<file path="config.mk">
export PLATFORM = ihp-sg13g2
export DESIGN_NAME = combo_lock_ctrl
export DESIGN_NICKNAME = d
export VERILOG_FILES = /design/src/rtl/combo_lock_ctrl.sv
export SDC_FILE = /design/constraint.sdc
export NUM_CORES = 1
export LEC_CHECK = 0
export BUFFER_PORTS_ARGS = -buffer_cell sg13g2_buf_4
export CAP_MARGIN = 20
export CORE_MARGIN = 18
export CORE_UTILIZATION = 64
export DETAILED_ROUTE_END_ITERATION = 8
export PLACE_DENSITY = 0.87
export RECOVER_POWER = 100
export SKIP_CTS_REPAIR_TIMING = 1
export SYNTH_ARGS = -nofsm -noshare
export SYNTH_HDL_FRONTEND = slang
export SYNTH_SLANG_ARGS = --single-unit
</file>
<file path="constraint.sdc">
create_clock -name clk5 -period 2.3 [get_ports clk5]
set_clock_uncertainty 0.05 [all_clocks]
set_input_delay 0.115 -clock clk5 [delete_from_list [all_inputs] [get_ports clk5]]
set_output_delay 0.115 -clock clk5 [all_outputs]
set_load 0.01 [all_outputs]
</file>
<file path="src/rtl/combo_lock_ctrl.sv">
// Four-button combination lock controller: collects four digits, opens on a match,
// counts consecutive failures and enforces a lockout period after MAX_FAIL misses.
module combo_lock_ctrl #(
  parameter logic [7:0]  CODE         = 8'hE4,
  parameter int unsigned OPEN_CYC     = 25_000_000,
  parameter int unsigned LOCKOUT_CYC  = 50_000_000,
  parameter int unsigned ENTRY_TO_CYC = 25_000_000,
  parameter int unsigned MAX_FAIL     = 3
) (
  input  logic       clk5,
  input  logic       reset,
  input  logic [3:0] btn_pulse,
  input  logic       lock_req,
  output logic       unlocked,
  output logic       lockout,
  output logic [2:0] digit_cnt,
  output logic [2:0] fail_cnt,
  output logic       err_pulse
);

  localparam int unsigned TimerW = 26;

  localparam logic [TimerW-1:0] OpenLast  = TimerW'(OPEN_CYC - 1);
  localparam logic [TimerW-1:0] LockLast  = TimerW'(LOCKOUT_CYC - 1);
  localparam logic [TimerW-1:0] EntryLast = TimerW'(ENTRY_TO_CYC - 1);
  localparam logic [2:0]        MaxFail   = 3'(MAX_FAIL);

  localparam logic [1:0] S_IDLE    = 2'd0;
  localparam logic [1:0] S_ENTRY   = 2'd1;
  localparam logic [1:0] S_OPEN    = 2'd2;
  localparam logic [1:0] S_LOCKOUT = 2'd3;

  logic [1:0]        state_q, state_d;
  logic [TimerW-1:0] timer_q, timer_d;
  logic              mis_q, mis_d;
  logic [2:0]        digit_q, digit_d;
  logic [2:0]        fail_q, fail_d;
  logic              err_q, err_d;
  logic              unlocked_q, unlocked_d;
  logic              lockout_q, lockout_d;

  logic       press;
  logic       onehot;
  logic [1:0] btn_idx;
  logic [1:0] code_digit;
  logic       digit_bad;
  logic [2:0] fail_inc;

  assign press  = |btn_pulse;
  assign onehot = $onehot(btn_pulse);

  always_comb begin
    btn_idx = 2'd0;
    case (btn_pulse)
      4'b0010: btn_idx = 2'd1;
      4'b0100: btn_idx = 2'd2;
      4'b1000: btn_idx = 2'd3;
      default: btn_idx = 2'd0;
    endcase
  end

  // digit_cnt is always 0 in IDLE, so it doubles as the position of the incoming digit.
  assign code_digit = 2'(CODE >> {digit_q[1:0], 1'b0});
  assign digit_bad  = !onehot || (btn_idx != code_digit);
  assign fail_inc   = fail_q + 3'd1;

  always_comb begin
    state_d = state_q;
    timer_d = timer_q + 1'b1;
    mis_d   = mis_q;
    digit_d = digit_q;
    fail_d  = fail_q;
    err_d   = 1'b0;

    case (state_q)
      S_IDLE: begin
        if (press) begin
          state_d = S_ENTRY;
          digit_d = 3'd1;
          mis_d   = digit_bad;
        end
      end

      S_ENTRY: begin
        if (press) begin
          timer_d = '0;
          if (digit_q == 3'd3) begin
            digit_d = 3'd0;
            mis_d   = 1'b0;
            if (mis_q || digit_bad) begin
              err_d   = 1'b1;
              fail_d  = fail_inc;
              state_d = (fail_inc == MaxFail) ? S_LOCKOUT : S_IDLE;
            end else begin
              fail_d  = 3'd0;
              state_d = S_OPEN;
            end
          end else begin
            digit_d = digit_q + 3'd1;
            mis_d   = mis_q || digit_bad;
          end
        end else if (timer_q == EntryLast) begin
          // Abandoned entry: discard silently without counting a failure.
          state_d = S_IDLE;
          digit_d = 3'd0;
          mis_d   = 1'b0;
        end
      end

      S_OPEN: begin
        if (lock_req || (timer_q == OpenLast)) begin
          state_d = S_IDLE;
        end
      end

      S_LOCKOUT: begin
        if (timer_q == LockLast) begin
          state_d = S_IDLE;
          fail_d  = 3'd0;
        end
      end

      default: begin
        state_d = S_IDLE;
        digit_d = 3'd0;
        mis_d   = 1'b0;
      end
    endcase

    if (state_d != state_q) begin
      timer_d = '0;
    end
  end

  assign unlocked_d = (state_d == S_OPEN);
  assign lockout_d  = (state_d == S_LOCKOUT);

  always_ff @(posedge clk5 or posedge reset) begin
    if (reset) begin
      state_q    <= S_IDLE;
      timer_q    <= '0;
      mis_q      <= 1'b0;
      digit_q    <= 3'd0;
      fail_q     <= 3'd0;
      err_q      <= 1'b0;
      unlocked_q <= 1'b0;
      lockout_q  <= 1'b0;
    end else begin
      state_q    <= state_d;
      timer_q    <= timer_d;
      mis_q      <= mis_d;
      digit_q    <= digit_d;
      fail_q     <= fail_d;
      err_q      <= err_d;
      unlocked_q <= unlocked_d;
      lockout_q  <= lockout_d;
    end
  end

  assign unlocked  = unlocked_q;
  assign lockout   = lockout_q;
  assign digit_cnt = digit_q;
  assign fail_cnt  = fail_q;
  assign err_pulse = err_q;

endmodule

</file>
# After elaboration in Yosys (flattened, before gate mapping)
# Cells that the tools add are included.
[totals]
ff_bits = 38
output_inout_bits = 9
[op_classes]
n_addsub = 6
eq_ne = 20
n_shift = 1
mux = 32
reduce_logical = 10
[op_table]
columns = ["operator", "n"]
rows = [
  ["$mux 26", 3],
  ["$add 26x1->26 const B", 1],
  ["$eq 26x25->1 const B", 1],
  ["$eq 26x26->1 const B", 1],
  ["$mux 3", 8],
  ["$mux 2", 8],
  ["$pmux 3 s2", 2],
  ["$eq 2x2->1 const B", 4],
  ["$mux 1", 8],
  ["$ne 2x2->1 const B", 4],
  ["$pmux 2 s4", 1],
  ["$shr 8x3->2 const A", 1],
  ["$add 3x1->3 const B", 2],
  ["$eq 3x2->1 const B", 2],
  ["$pmux 2 s3", 1],
  ["$add 1x1->2", 2],
  ["$eq 4x2->1 const B", 1],
  ["$eq 4x3->1 const B", 1],
  ["$eq 4x4->1 const B", 1],
  ["$ne 2x2->1", 2],
  ["$reduce_and 4->1", 1],
  ["$reduce_bool 2->1", 2],
  ["$reduce_or 4->1", 1],
  ["$add 2x2->3", 1],
  ["8 further kinds", 10],
]

# Logic depth before layout (Yosys ltp)
# Gate-level depths: netlist (run 1).
[depth]
ltp_word = 12
mapped_depth = 10
mapped_depth_nobuf = 6

# Least setup slack after synthesis (run 1)
# OpenSTA, ideal clock, no wires.
[synth_path]
path_kind = "register to register"
start = "reg timer_q[1]"
end = "reg timer_q[15]"
t_arrival_ps = 1218
t_required_ps = 2131
path_slack_ps = 913
stages_incl_launch_ff = 10
path_cell_list = "dfrbpq_1 and4_1 buf_8 and4_1 nand4_1 nand2b_2 and3_1 buf_8 buf_8 nor2_1"
[synth_via]
elab_chain_len = 6
word_cells_on_any_way = 13
cone_classes = "1 x add/sub; 3 x eq/ne; 8 x mux; 1 x reduce/logical"
[synth_rtl]
columns = ["element", "line_no", "rtl"]
rows = [
  ["from (decl)", "34", "logic [TimerW-1:0] timer_q, timer_d;"],
  ["from (signal assigned)", "150", "timer_q <= timer_d;"],
  ["branches (longest 5 deep; another with $add 26x1->26)", "--", ""],
  ["$mux 26 (*)", "130", "if (state_d != state_q) begin"],
  ["via timer_d[15]", "34", ""],
]
# Mark *: on every way through the listed nets, which the timed path passes.
# A chain may end at the register's enable or synchronous reset.

# Worst setup path after layout (run 1)
[layout_path]
start = "reg timer_q[0]"
end = "reg timer_q[25]"
# Same word-level chain as after synthesis.

==> impl_metrics.py, run 1 <==
metrics = {
    "place": {
        "port_buffers": 15,
        "gp_congestion": 0.507,
        "dpl.hpwl_mm": 4.23,
        "dp.cells": 238,
        "dp_slack_ps": 560,
    },
    "cts": {
        "cts_made_buffers": 9,
        "h-tree-depth": 3,
        "root_buffer": "buf_4",
        "cts_tree": "done",
        "clk_pin_slew_ps": 40,
        "clock_sinks": 38,
        "clockBufferDepth": 2,
        "insertion_delay_ps": 220,
    },
    "layout": {
        "fillers": 250,
        "seq_area_um2": 1860,
        "final_cells": 249,
        "drive_gt1_share_pct": 7.23,
        "antenna_cells": 0,
        "syn_to_final_growth_pct": 7.46,
        "fin_nets": 256,
        "multi_input_area_um2": 1680,
    },
    "routing": {
        "drtPass1Iterations": 4,
        "drt_iter0_drc": 118,
        "vias": 1587,
        "wl_mm": 5.55,
        "antenna_left": 0,
        "drc": 0,
        "wl_metal2_mm": 3.16,
        "routed_via_density": 6.37,
        "wl_metal3_mm": 2.29,
        "metal4WireLength_um": 99,
        "avgRoutedWirePerCell_um": 22.3,
    },
    "worst_setup_path": {
        "crit_path_top_delay_cell": "nand4_1",
        "crit_top_cell": "nand4_1",
        "arrival_ps": 1820,
        "worstSetupStartpointType": "flip-flop",
        "critPathBufInv": 1,
        "cp_cell_sequence": "and4_1 -> nand4_1 -> nor2_2 -> buf_1 -> nand4_1 -> xor2_1 -> nor2_1",
        "critPathMaxStageDelay_ps": 310,
        "end_kind": "flip-flop",
        "criticalPathCategory": "reg -> reg",
        "crit_family": "simple AND/OR/NAND/NOR gates",
        "worstPathMaxFanout": 8,
        "cp.required_ps": 2340,
    },
    "power": {
        "total_power_mw": 1.74,
        "power_frac_comb_pct": 21.2,
        "clkPwrFrac_pct": 16.5,
        "swShare_pct": 23.6,
        "intPower_mw": 1.33,
        "p_leak_nw": 106,
        "switchingPower_uw": 411,
        "p_per_area_nw_per_um2": 433,
        "irDropWorstVdd_v": 0.00322,
        "p_seq_share_pct": 62.3,
    },
    "synthesis": {
        "ys_seq_area_share_pct": 49.7,
        "synth.avg_cell_area_um2": 16.9,
        "synthTopCellsByArea": "dfrbpq_1, nor2_1, xor2_1, xnor2_1, nand4_1",
        "synth_top_area_share_pct": 49.7,
        "synth_warnings": 1,
        "synth_nets": 229,
        "synthDistinctLibCells": 29,
        "netlist_area_um2": 3740,
        "postSynthCellCount": 222,
        "yosys_register_bits": 38,
        "synth_top_cell_by_area": "dfrbpq_1",
    },
    "floorplanning": {
        "die-area_um2": 12700,
        "fp.dieW_um": 112,
        "taps": 0,
        "die_y_um": 112,
        "rows": 19,
        "pin_count": 16,
        "core_area_um2": 5450,
        "start_util_pct": 68.7,
    },
    "global_routing": {
        "grt_pass1_vias": 1631,
        "grt_use_total_pct": 6.69,
        "antenna_found_initial": 0,
        "grt_overflow": 0,
        "grt_max_degree": 9,
        "grt_pass1_wl_mm": 9.47,
    },
    "sta": {
        "max_freq_ghz": 0.564,
        "finalHoldViolCount": 0,
        "post-route-period-util_pct": 77.0,
        "fin_setup_tns_ps": 0,
        "fin_hold_ws_ps": 120,
        "drv_slew": 0,
        "worstMarginPinSlew_ps": 407,
        "setup_ws_ps": 528,
        "drv_fanout": 0,
        "rsz0062_at_grt": "false",
        "timing.slew.headroom_pct": 83.8,
        "setup_viol": 0,
        "fin_crit_ps": 1770,
    },
    "status": {
        "outcome": "finished clean",
    },
    "hold_path": {
        "hp-class": "in -> reg",
    },
    "run": {
        "max_cap_violations": 0,
    },
}
per-stage QoR:
step	util, %	instance area, um2
floorplan	-	3740
global placement	71.6	3900
detailed placement	71.6	3900
CTS	74.2	4040
global route	73.9	4020
finish	73.9	4020
synth_stat cells:
cell type / count
dfrbpq_1: 38
nor2_1: 33
xor2_1: 16
inv_1: 11
nand4_1: 11
o21ai_1: 11
nand2_1: 10
nand3_1: 10
nand2b_1: 9
xnor2_1: 9
nor3_1: 8
a21oi_1: 6
a22oi_1: 5
and3_1: 5
nor2_2: 5
and2_1: 4
and4_1: 4
buf_8: 4
nor4_1: 4
a21o_1: 3
nand3b_1: 3
or2_1: 3
a221oi_1: 2
buf_1: 2
buf_2: 2
nand2b_2: 1
nor2b_1: 1
nor4_2: 1
or3_1: 1
state kept, by name (all words and copies together) (netlist names):
signal     cells
timer_q       26
state_q        2
digit_cnt      3
fail_cnt       3
lockout        1
mis_q          1
err_pulse      1
unlocked       1
logic make-up (layout without fill, tap and decap cells):
kind of cell,after synthesis,count (layout),share of synthesized area [%]
buffers and inverters,19,46,4.99
DFF,38,38,49.7
and+or+nand+nor,113,113,28.2
AOI/OAI and AO/OA,27,27,7.36
xor gates and xnor gates,25,25,9.70
worst min-delay path, stage by stage:
cell	delay, ps
buf_4	70
nor4_2	70
nand2_1	50
a22oi_1	50
power by group through the flow:
stage / clock network [mW] / logic [mW] / registers [mW]
final: 0.288 / 0.369 / 1.08
after global routing: 0.324 / 0.418 / 1.10
after CTS: 0.293 / 0.386 / 1.09
after detailed placement: 0 / 0.385 / 1.10
after global placement: 0 / 0.378 / 1.10
after floorplan: 0 / 0.272 / 1.10
routing by layer:
metal	GRT usage (%)	share of wire, %	vias up
Metal1	-	-	844
Metal2	18.7	57	719
Metal3	9.27	41	24
Metal4	0	1.8	0
Metal5	0	0	-
area by class of cell:
class,instances,share of cell area [%]
flip-flops and latches,38,46.3
multi-input cells,165,41.9
repair buffers,24,6.86
clock buffers,9,3.25
inverters,11,1.49
clock inverters,2,0.271
cells in the final DEF (no fill, tap or decap):
| master | Yosys | layout |
|---|---|---|
| dfrbpq_1 | 38 | 38 |
| nor2_1 | 33 | 36 |
| xor2_1 | 16 | 16 |
| buf_4 | 0 | 14 |
| inv_1 | 11 | 13 |
| o21ai_1 | 11 | 11 |
| nand4_1 | 11 | 11 |
| nand2_1 | 10 | 10 |
| nand3_1 | 10 | 10 |
| buf_1 | 2 | 10 |
| nand2b_1 | 9 | 9 |
| xnor2_1 | 9 | 9 |
| dlygate4sd2_1 | 0 | 9 |
| nor3_1 | 8 | 8 |
| a21oi_1 | 6 | 6 |
| and3_1 | 5 | 5 |
| a22oi_1 | 5 | 5 |
| nor4_1 | 4 | 4 |
| and4_1 | 4 | 4 |
| and2_1 | 4 | 4 |
| nand3b_1 | 3 | 3 |
| or2_1 | 3 | 3 |
| a21o_1 | 3 | 3 |
| a221oi_1 | 2 | 2 |
| nor2_2 | 5 | 2 |
| or3_1 | 1 | 1 |
| nor4_2 | 1 | 1 |
| nand2b_2 | 1 | 1 |
| nor2b_1 | 1 | 1 |
path summary, 6_finish.rpt:
kind / from / endpoint / slack, ps / depth (start not counted)
max: timer_q[0] / timer_q[25] / 530 / 7
min: btn_pulse[1] / digit_cnt[0] / 120 / 4
max reg2reg: timer_q[0] / timer_q[25] / 530 / 7
min reg2reg: digit_cnt[2] / digit_cnt[2] / 230 / 2
max in group asynchronous: reset / timer_q[4] / 1420 / 4
min in group asynchronous: reset / state_q[1] / 270 / 2
Note: power is estimated with default switching activity, not from simulation.
==> run 2, diff against run 1 <==
Settings changed: ABC_AREA set to 1, CORE_UTILIZATION 64 to 53, PLACE_DENSITY 0.87 to 0.77.
Clock period 2.3 ns to 1.45 ns, I/O delays scaled along.
==> run 2 against run 1 <==
Net effect:
- the flow now finishes with violations (negative setup slack)
- via count grew 8.9%
- highest routed layer unchanged
- combinational power grew 98%
- design area grew 9.4%
- sequential power grew 56%
- setup slack lost 560 ps
- non-clock buffer count grew 45
- global-route usage shrank 0.53 points
- critical endpoint unchanged
- die area grew 8.1%
- power grew 68%
==> impl_metrics.py, run 2 <==
metrics = {
    "cts": {
        "root_buffer": "buf_4",
        "h-tree-depth": 3,
        "clk_pin_slew_ps": 40,
        "cts_tree": "done",
        "cts_made_buffers": 9,
        "insertion_delay_ps": 230,
        "clock_sinks": 38,
        "clockBufferDepth": 2,
    },
    "synthesis": {
        "synth_warnings": 1,
        "synthTopCellsByArea": "dfrbpq_1, nor2_1, nor3_1, inv_1, nand2_1",
        "ys_seq_area_share_pct": 53.6,
        "postSynthCellCount": 239,
        "synth_top_area_share_pct": 53.6,
        "synthTopCellsByCount": "nor2_1, inv_1, dfrbpq_1",
        "yosys_register_bits": 38,
        "synth_top_cell_by_area": "dfrbpq_1",
        "netlist_area_um2": 3470,
        "synth.avg_cell_area_um2": 14.5,
        "synthDistinctLibCells": 21,
        "synth_nets": 246,
        "synth.most_common_cell": "nor2_1",
        "synth_flop_cell": "dfrbpq_1",
    },
    "layout": {
        "largest_reg_flops": 26,
        "final_cells": 322,
        "syn_to_final_growth_pct": 26.8,
        "regMostFlops": "timer_q",
        "design_area_um2": 4400,
        "fillers": 317,
        "antenna_cells": 0,
        "drive_gt1_share_pct": 14.6,
        "final_core_util_pct": 68.8,
        "fin_nets": 324,
        "most-common-layout-cells": "buf_1, nor2_1, inv_1, dfrbpq_1, nand2_1",
        "layout_commonest_cell": "buf_1",
    },
    "place": {
        "placed_area_um2": 4050,
        "dp_slack_ps": -111,
        "dp.cells": 301,
        "dpl.hpwl_mm": 4.26,
        "gp_congestion": 0.451,
        "port_buffers": 15,
    },
    "floorplanning": {
        "die_y_um": 117,
        "core_area_um2": 6400,
        "fp.dieW_um": 117,
        "rows": 21,
        "die-area_um2": 13700,
        "start_util_pct": 54.2,
        "pin_count": 16,
        "taps": 0,
    },
    "global_routing": {
        "grt_use_total_pct": 6.16,
        "grt_overflow": 0,
        "grt_pass1_wl_mm": 9.32,
        "antenna_found_initial": 0,
        "grt_max_degree": 9,
        "grt_pass1_vias": 1691,
    },
    "routing": {
        "drtPass1Iterations": 4,
        "drt_iter0_drc": 125,
        "routed_via_density": 5.37,
        "wl_mm": 5.59,
        "antenna_left": 0,
        "drc": 0,
        "avgRoutedWirePerCell_um": 17.4,
        "vias": 1729,
    },
    "power": {
        "p_per_area_nw_per_um2": 666,
        "p_seq_share_pct": 57.4,
        "total_power_mw": 2.93,
        "p_leak_nw": 146,
        "swShare_pct": 23.6,
        "intPower_mw": 2.24,
        "irDropWorstVdd_v": 0.00692,
        "switchingPower_uw": 691,
        "power_frac_comb_pct": 25.0,
        "clkPwrFrac_pct": 17.6,
    },
    "worst_setup_path": {
        "end_kind": "flip-flop",
        "critPathMaxStageDelay_ps": 190,
        "crit_path_top_delay_cell": "dfrbpq_1",
        "critPathBufInv": 3,
        "worstPathMaxFanout": 6,
        "crit_family": "simple AND/OR/NAND/NOR gates",
        "worstSetupStartpointType": "flip-flop",
        "r2r_cells": 13,
        "cp_cell_sequence": "nand3_1 -> nor3_2 -> buf_2 -> nand2_1 -> inv_2 -> nand3b_1 -> nand3_1 -> nand3b_1 -> nor2_1 -> nor2_2 -> buf_4 -> nand2_1 -> nor2b_2",
        "arrival_ps": 1550,
        "reg2reg_slack_ps": -30,
        "setup.worst_path.start": "timer_q[1]",
        "r2r_start": "timer_q[1]",
        "cp.required_ps": 1520,
        "reg2reg_to": "timer_q[25]",
        "criticalPathCategory": "reg -> reg",
        "cp.depth": 13,
        "crit_path_end": "timer_q[25]",
    },
    "status": {
        "outcome": "finished, violations left",
        "violations": "negative setup slack",
    },
    "sta": {
        "rsz0062_at_grt": "true",
        "drv_slew": 0,
        "timing.slew.headroom_pct": 90.5,
        "drv_fanout": 0,
        "max_freq_ghz": 0.674,
        "fin_setup_tns_ps": -634,
        "fin_crit_ps": 1480,
        "setup_viol": 26,
        "setup_ws_ps": -33.6,
        "finalHoldViolCount": 0,
        "worstMarginPinSlew_ps": 238,
        "post-route-period-util_pct": 102,
        "fin_hold_ws_ps": 174,
    },
    "run": {
        "max_cap_violations": 0,
    },
    "hold_path": {
        "hp-class": "in -> reg",
    },
}
[run 2: cell types whose count changed in the layout (fill, tap and decap cells not counted), sizes merged, moves of 4 or more]
cell,before,now
nand2b,10,0
nand4,11,6
xor2,16,0
xnor2,9,1
inv,13,44
nor2b,1,7
nand2,10,26
o21ai,11,7
and3,5,1
nor2,38,46
and4,4,0
buf,24,74
nor3,8,30
a21oi,6,10
[run 2: worst min-delay path by stage]
stage | end | slack [ps] | from | cells past startpoint
finish | state_q[1] | 170 | lock_req | 5
global route | state_q[1] | 190 | lock_req | 5
CTS | lockout | 130 | reset | 2
detailed placement | mis_q | 220 | mis_q | 2
global placement | mis_q | 230 | mis_q | 2
floorplan | err_pulse | 190 | err_pulse | 0
[run 2: cell type report]
type,count,area [um2],area share [%]
sequential,38,1870,42.4
multi-input combinational,157,1450,32.9
timing repair buffer,69,675,15.3
inverter,42,238,5.40
clock buffer,14,167,3.79
clock inverter,2,10.9,0.247
[run 2: power groups by stage]
stage	clock network [mW]	registers [mW]	logic, mW
CTS	0.526	1.69	0.671
finish	0.515	1.68	0.732
floorplan	0	1.72	0.353
global route	0.571	1.69	0.821
detailed placement	0	1.70	0.670
global placement	0	1.70	0.656
[run 2: cell families after synthesis]
logic type	synth area share, %
flip-flops	53.6
XOR/XNOR	0.418
AND/OR/NAND/NOR	33.5
AO/OA/AOI/OAI	5.43
buffers and inverters	7.00
[run 2: routing by layer]
| layer | track usage [%] | vias to the layer above | routed length, um | share of wire [%] |
|---|---|---|---|---|
| Metal2 | 17.1 | 752 | 3230 | 58 |
| Metal4 | 0 | 0 | 78 | 1.4 |
| Metal3 | 8.70 | 14 | 2280 | 41 |
| Metal1 | - | 963 | - | - |
| Metal5 | 0 | - | 0 | 0 |
[run 2: worst reg2reg max path, delay by kind of cell, from the launching register on]
family                 cells  stage delay, ps
buffers and inverters      3             250
DFF                        1             190
and+or+nand+nor           10             890
==> run 3, diff against run 2 <==
--- a/config.mk
+++ b/config.mk
@@ -8,3 +8,3 @@
 export ABC_AREA = 1
-export BUFFER_PORTS_ARGS = -buffer_cell sg13g2_buf_4
+export BUFFER_PORTS_ARGS = -buffer_cell sg13g2_buf_2
 export CAP_MARGIN = 20
==> constraint.sdc (replaced) <==
create_clock -name clk5 -period 1.45 [get_ports clk5]
set_clock_uncertainty 0.05 [all_clocks]
set_input_delay 0.145 -clock clk5 [delete_from_list [all_inputs] [get_ports clk5]]
set_output_delay 0.145 -clock clk5 [all_outputs]
set_load 0.01 [all_outputs]
==> run 3 against run 2 <==
Net effect:
- the run still ends with negative setup slack unresolved
- register-to-register slack got worse by 130 ps
- wire length rose by 11%
- first-iteration DRC count fell by 22%
- utilization rose by 1.4 points
- via count rose by 4.2%
- design area rose by 2.1%
- hold slack improved by 13 ps
- setup slack got worse by 130 ps
- highest routed layer unchanged
==> impl_metrics.py, run 3 (same netlist as run 2, synthesis figures left out) <==
metrics = {
    "routing": {
        "drtPass1Iterations": 4,
        "avgRoutedWirePerCell_um": 18.5,
        "vias": 1801,
        "drc": 0,
        "wl_mm": 6.20,
        "drt_iter0_drc": 97,
        "antenna_left": 0,
        "routed_via_density": 5.38,
    },
    "sta": {
        "rsz0062_at_grt": "true",
        "finalHoldViolCount": 0,
        "post-route-period-util_pct": 111,
        "worstMarginPinSlew_ps": 230,
        "setup_ws_ps": -163,
        "fin_setup_tns_ps": -1150,
        "fin_crit_ps": 1610,
        "drv_fanout": 0,
        "drv_slew": 0,
        "setup_viol": 14,
        "max_freq_ghz": 0.620,
        "timing.slew.headroom_pct": 90.8,
    },
    "global_routing": {
        "grt_max_degree": 9,
        "grt_pass1_wl_mm": 9.84,
        "grt_pass1_vias": 1760,
        "grt_use_total_pct": 6.31,
        "antenna_found_initial": 0,
        "grt_overflow": 0,
    },
    "worst_setup_path": {
        "arrival_ps": 1670,
        "worstSetupStartpointType": "flip-flop",
        "critPathMaxStageDelay_ps": 190,
        "criticalPathCategory": "reg -> reg",
        "crit_top_cell": "nor3_2",
        "crit_family": "simple AND/OR/NAND/NOR gates",
        "worstPathMaxFanout": 4,
        "cp_cell_sequence": "nand3_1 -> nor3_2 -> nand4_1 -> nor3_2 -> nand4_1 -> buf_4 -> nor3_2 -> buf_1 -> nand3_1 -> nand2_1 -> a21oi_1",
        "critPathBufInv": 2,
        "cp.required_ps": 1500,
        "crit_path_top_delay_cell": "dfrbpq_1",
        "end_kind": "flip-flop",
    },
    "power": {
        "power_frac_comb_pct": 25.5,
        "total_power_mw": 2.96,
        "p_seq_share_pct": 57.0,
        "switchingPower_uw": 727,
        "swShare_pct": 24.6,
        "p_per_area_nw_per_um2": 658,
        "p_leak_nw": 140,
        "intPower_mw": 2.23,
        "clkPwrFrac_pct": 17.6,
        "irDropWorstVdd_v": 0.00559,
    },
    "cts": {
        "cts_tree": "done",
        "cts_made_buffers": 9,
        "clk_pin_slew_ps": 50,
        "clock_sinks": 38,
        "root_buffer": "buf_4",
        "h-tree-depth": 3,
        "insertion_delay_ps": 220,
        "clockBufferDepth": 2,
    },
    "layout": {
        "layout_commonest_cell": "buf_1",
        "final_core_util_pct": 70.2,
        "regMostFlops": "timer_q",
        "largest_reg_flops": 26,
        "most-common-layout-cells": "buf_1, inv_1, nor2_1, dfrbpq_1, nand2_1",
        "drive_gt1_share_pct": 20.3,
        "fillers": 323,
        "fin_nets": 337,
        "antenna_cells": 0,
        "syn_to_final_growth_pct": 29.5,
    },
    "floorplanning": {
        "pin_count": 16,
        "die_y_um": 117,
        "taps": 0,
        "rows": 21,
        "core_area_um2": 6400,
        "start_util_pct": 54.2,
        "die-area_um2": 13700,
        "fp.dieW_um": 117,
    },
    "place": {
        "port_buffers": 15,
        "dp_slack_ps": -71.4,
        "gp_congestion": 0.452,
        "dpl.hpwl_mm": 4.39,
    },
    "status": {
        "violations": "negative setup slack",
        "outcome": "finished, violations left",
    },
    "hold_path": {
        "hp-class": "in -> async",
    },
    "run": {
        "max_cap_violations": 0,
    },
}
run 3: final timing paths:
check | start | to | slack [ps] | cells past startpoint
max | timer_q[1] | timer_q[22] | -160 | 11
min | reset | timer_q[10] | 190 | 2
max reg2reg | timer_q[1] | timer_q[22] | -160 | 11
min reg2reg | mis_q | mis_q | 250 | 2
max in group asynchronous | reset | fail_cnt[2] | 730 | 4
min in group clk5 | lock_req | state_q[1] | 220 | 5
run 3: metal layers:
metal,GRT usage (%),wire length (um)
Metal4,0,182
Metal2,17.1,3610
Metal3,9.20,2400
Metal5,0,0
run 3: metrics by stage:
stage          cells  hold WS, ps  area, um2
5_1_grt          335          184       4490
2_1_floorplan    239          197       3480
3_3_place_gp     308          225       4020
4_1_cts          324          175       4200
6_report         335          188       4490
3_5_place_dp     308          225       4020
run 3: area by class of cell:
class | count | area, um2 | area share [%]
clock buffer | 14 | 167 | 3.71
clock inverter | 2 | 10.9 | 0.242
inverter | 42 | 241 | 5.37
multi-input combinational | 157 | 1520 | 33.8
sequential | 38 | 1870 | 41.6
timing repair buffer | 82 | 689 | 15.3
run 3: power groups by stage:
stage          Combinational [mW]  Sequential, mW  Clock (mW)
5_1_grt                     0.840            1.70       0.572
3_5_place_dp                0.630            1.70           0
4_1_cts                     0.634            1.69       0.533
3_3_place_gp                0.617            1.70           0
6_report                    0.753            1.69       0.520
2_1_floorplan               0.353            1.72           0
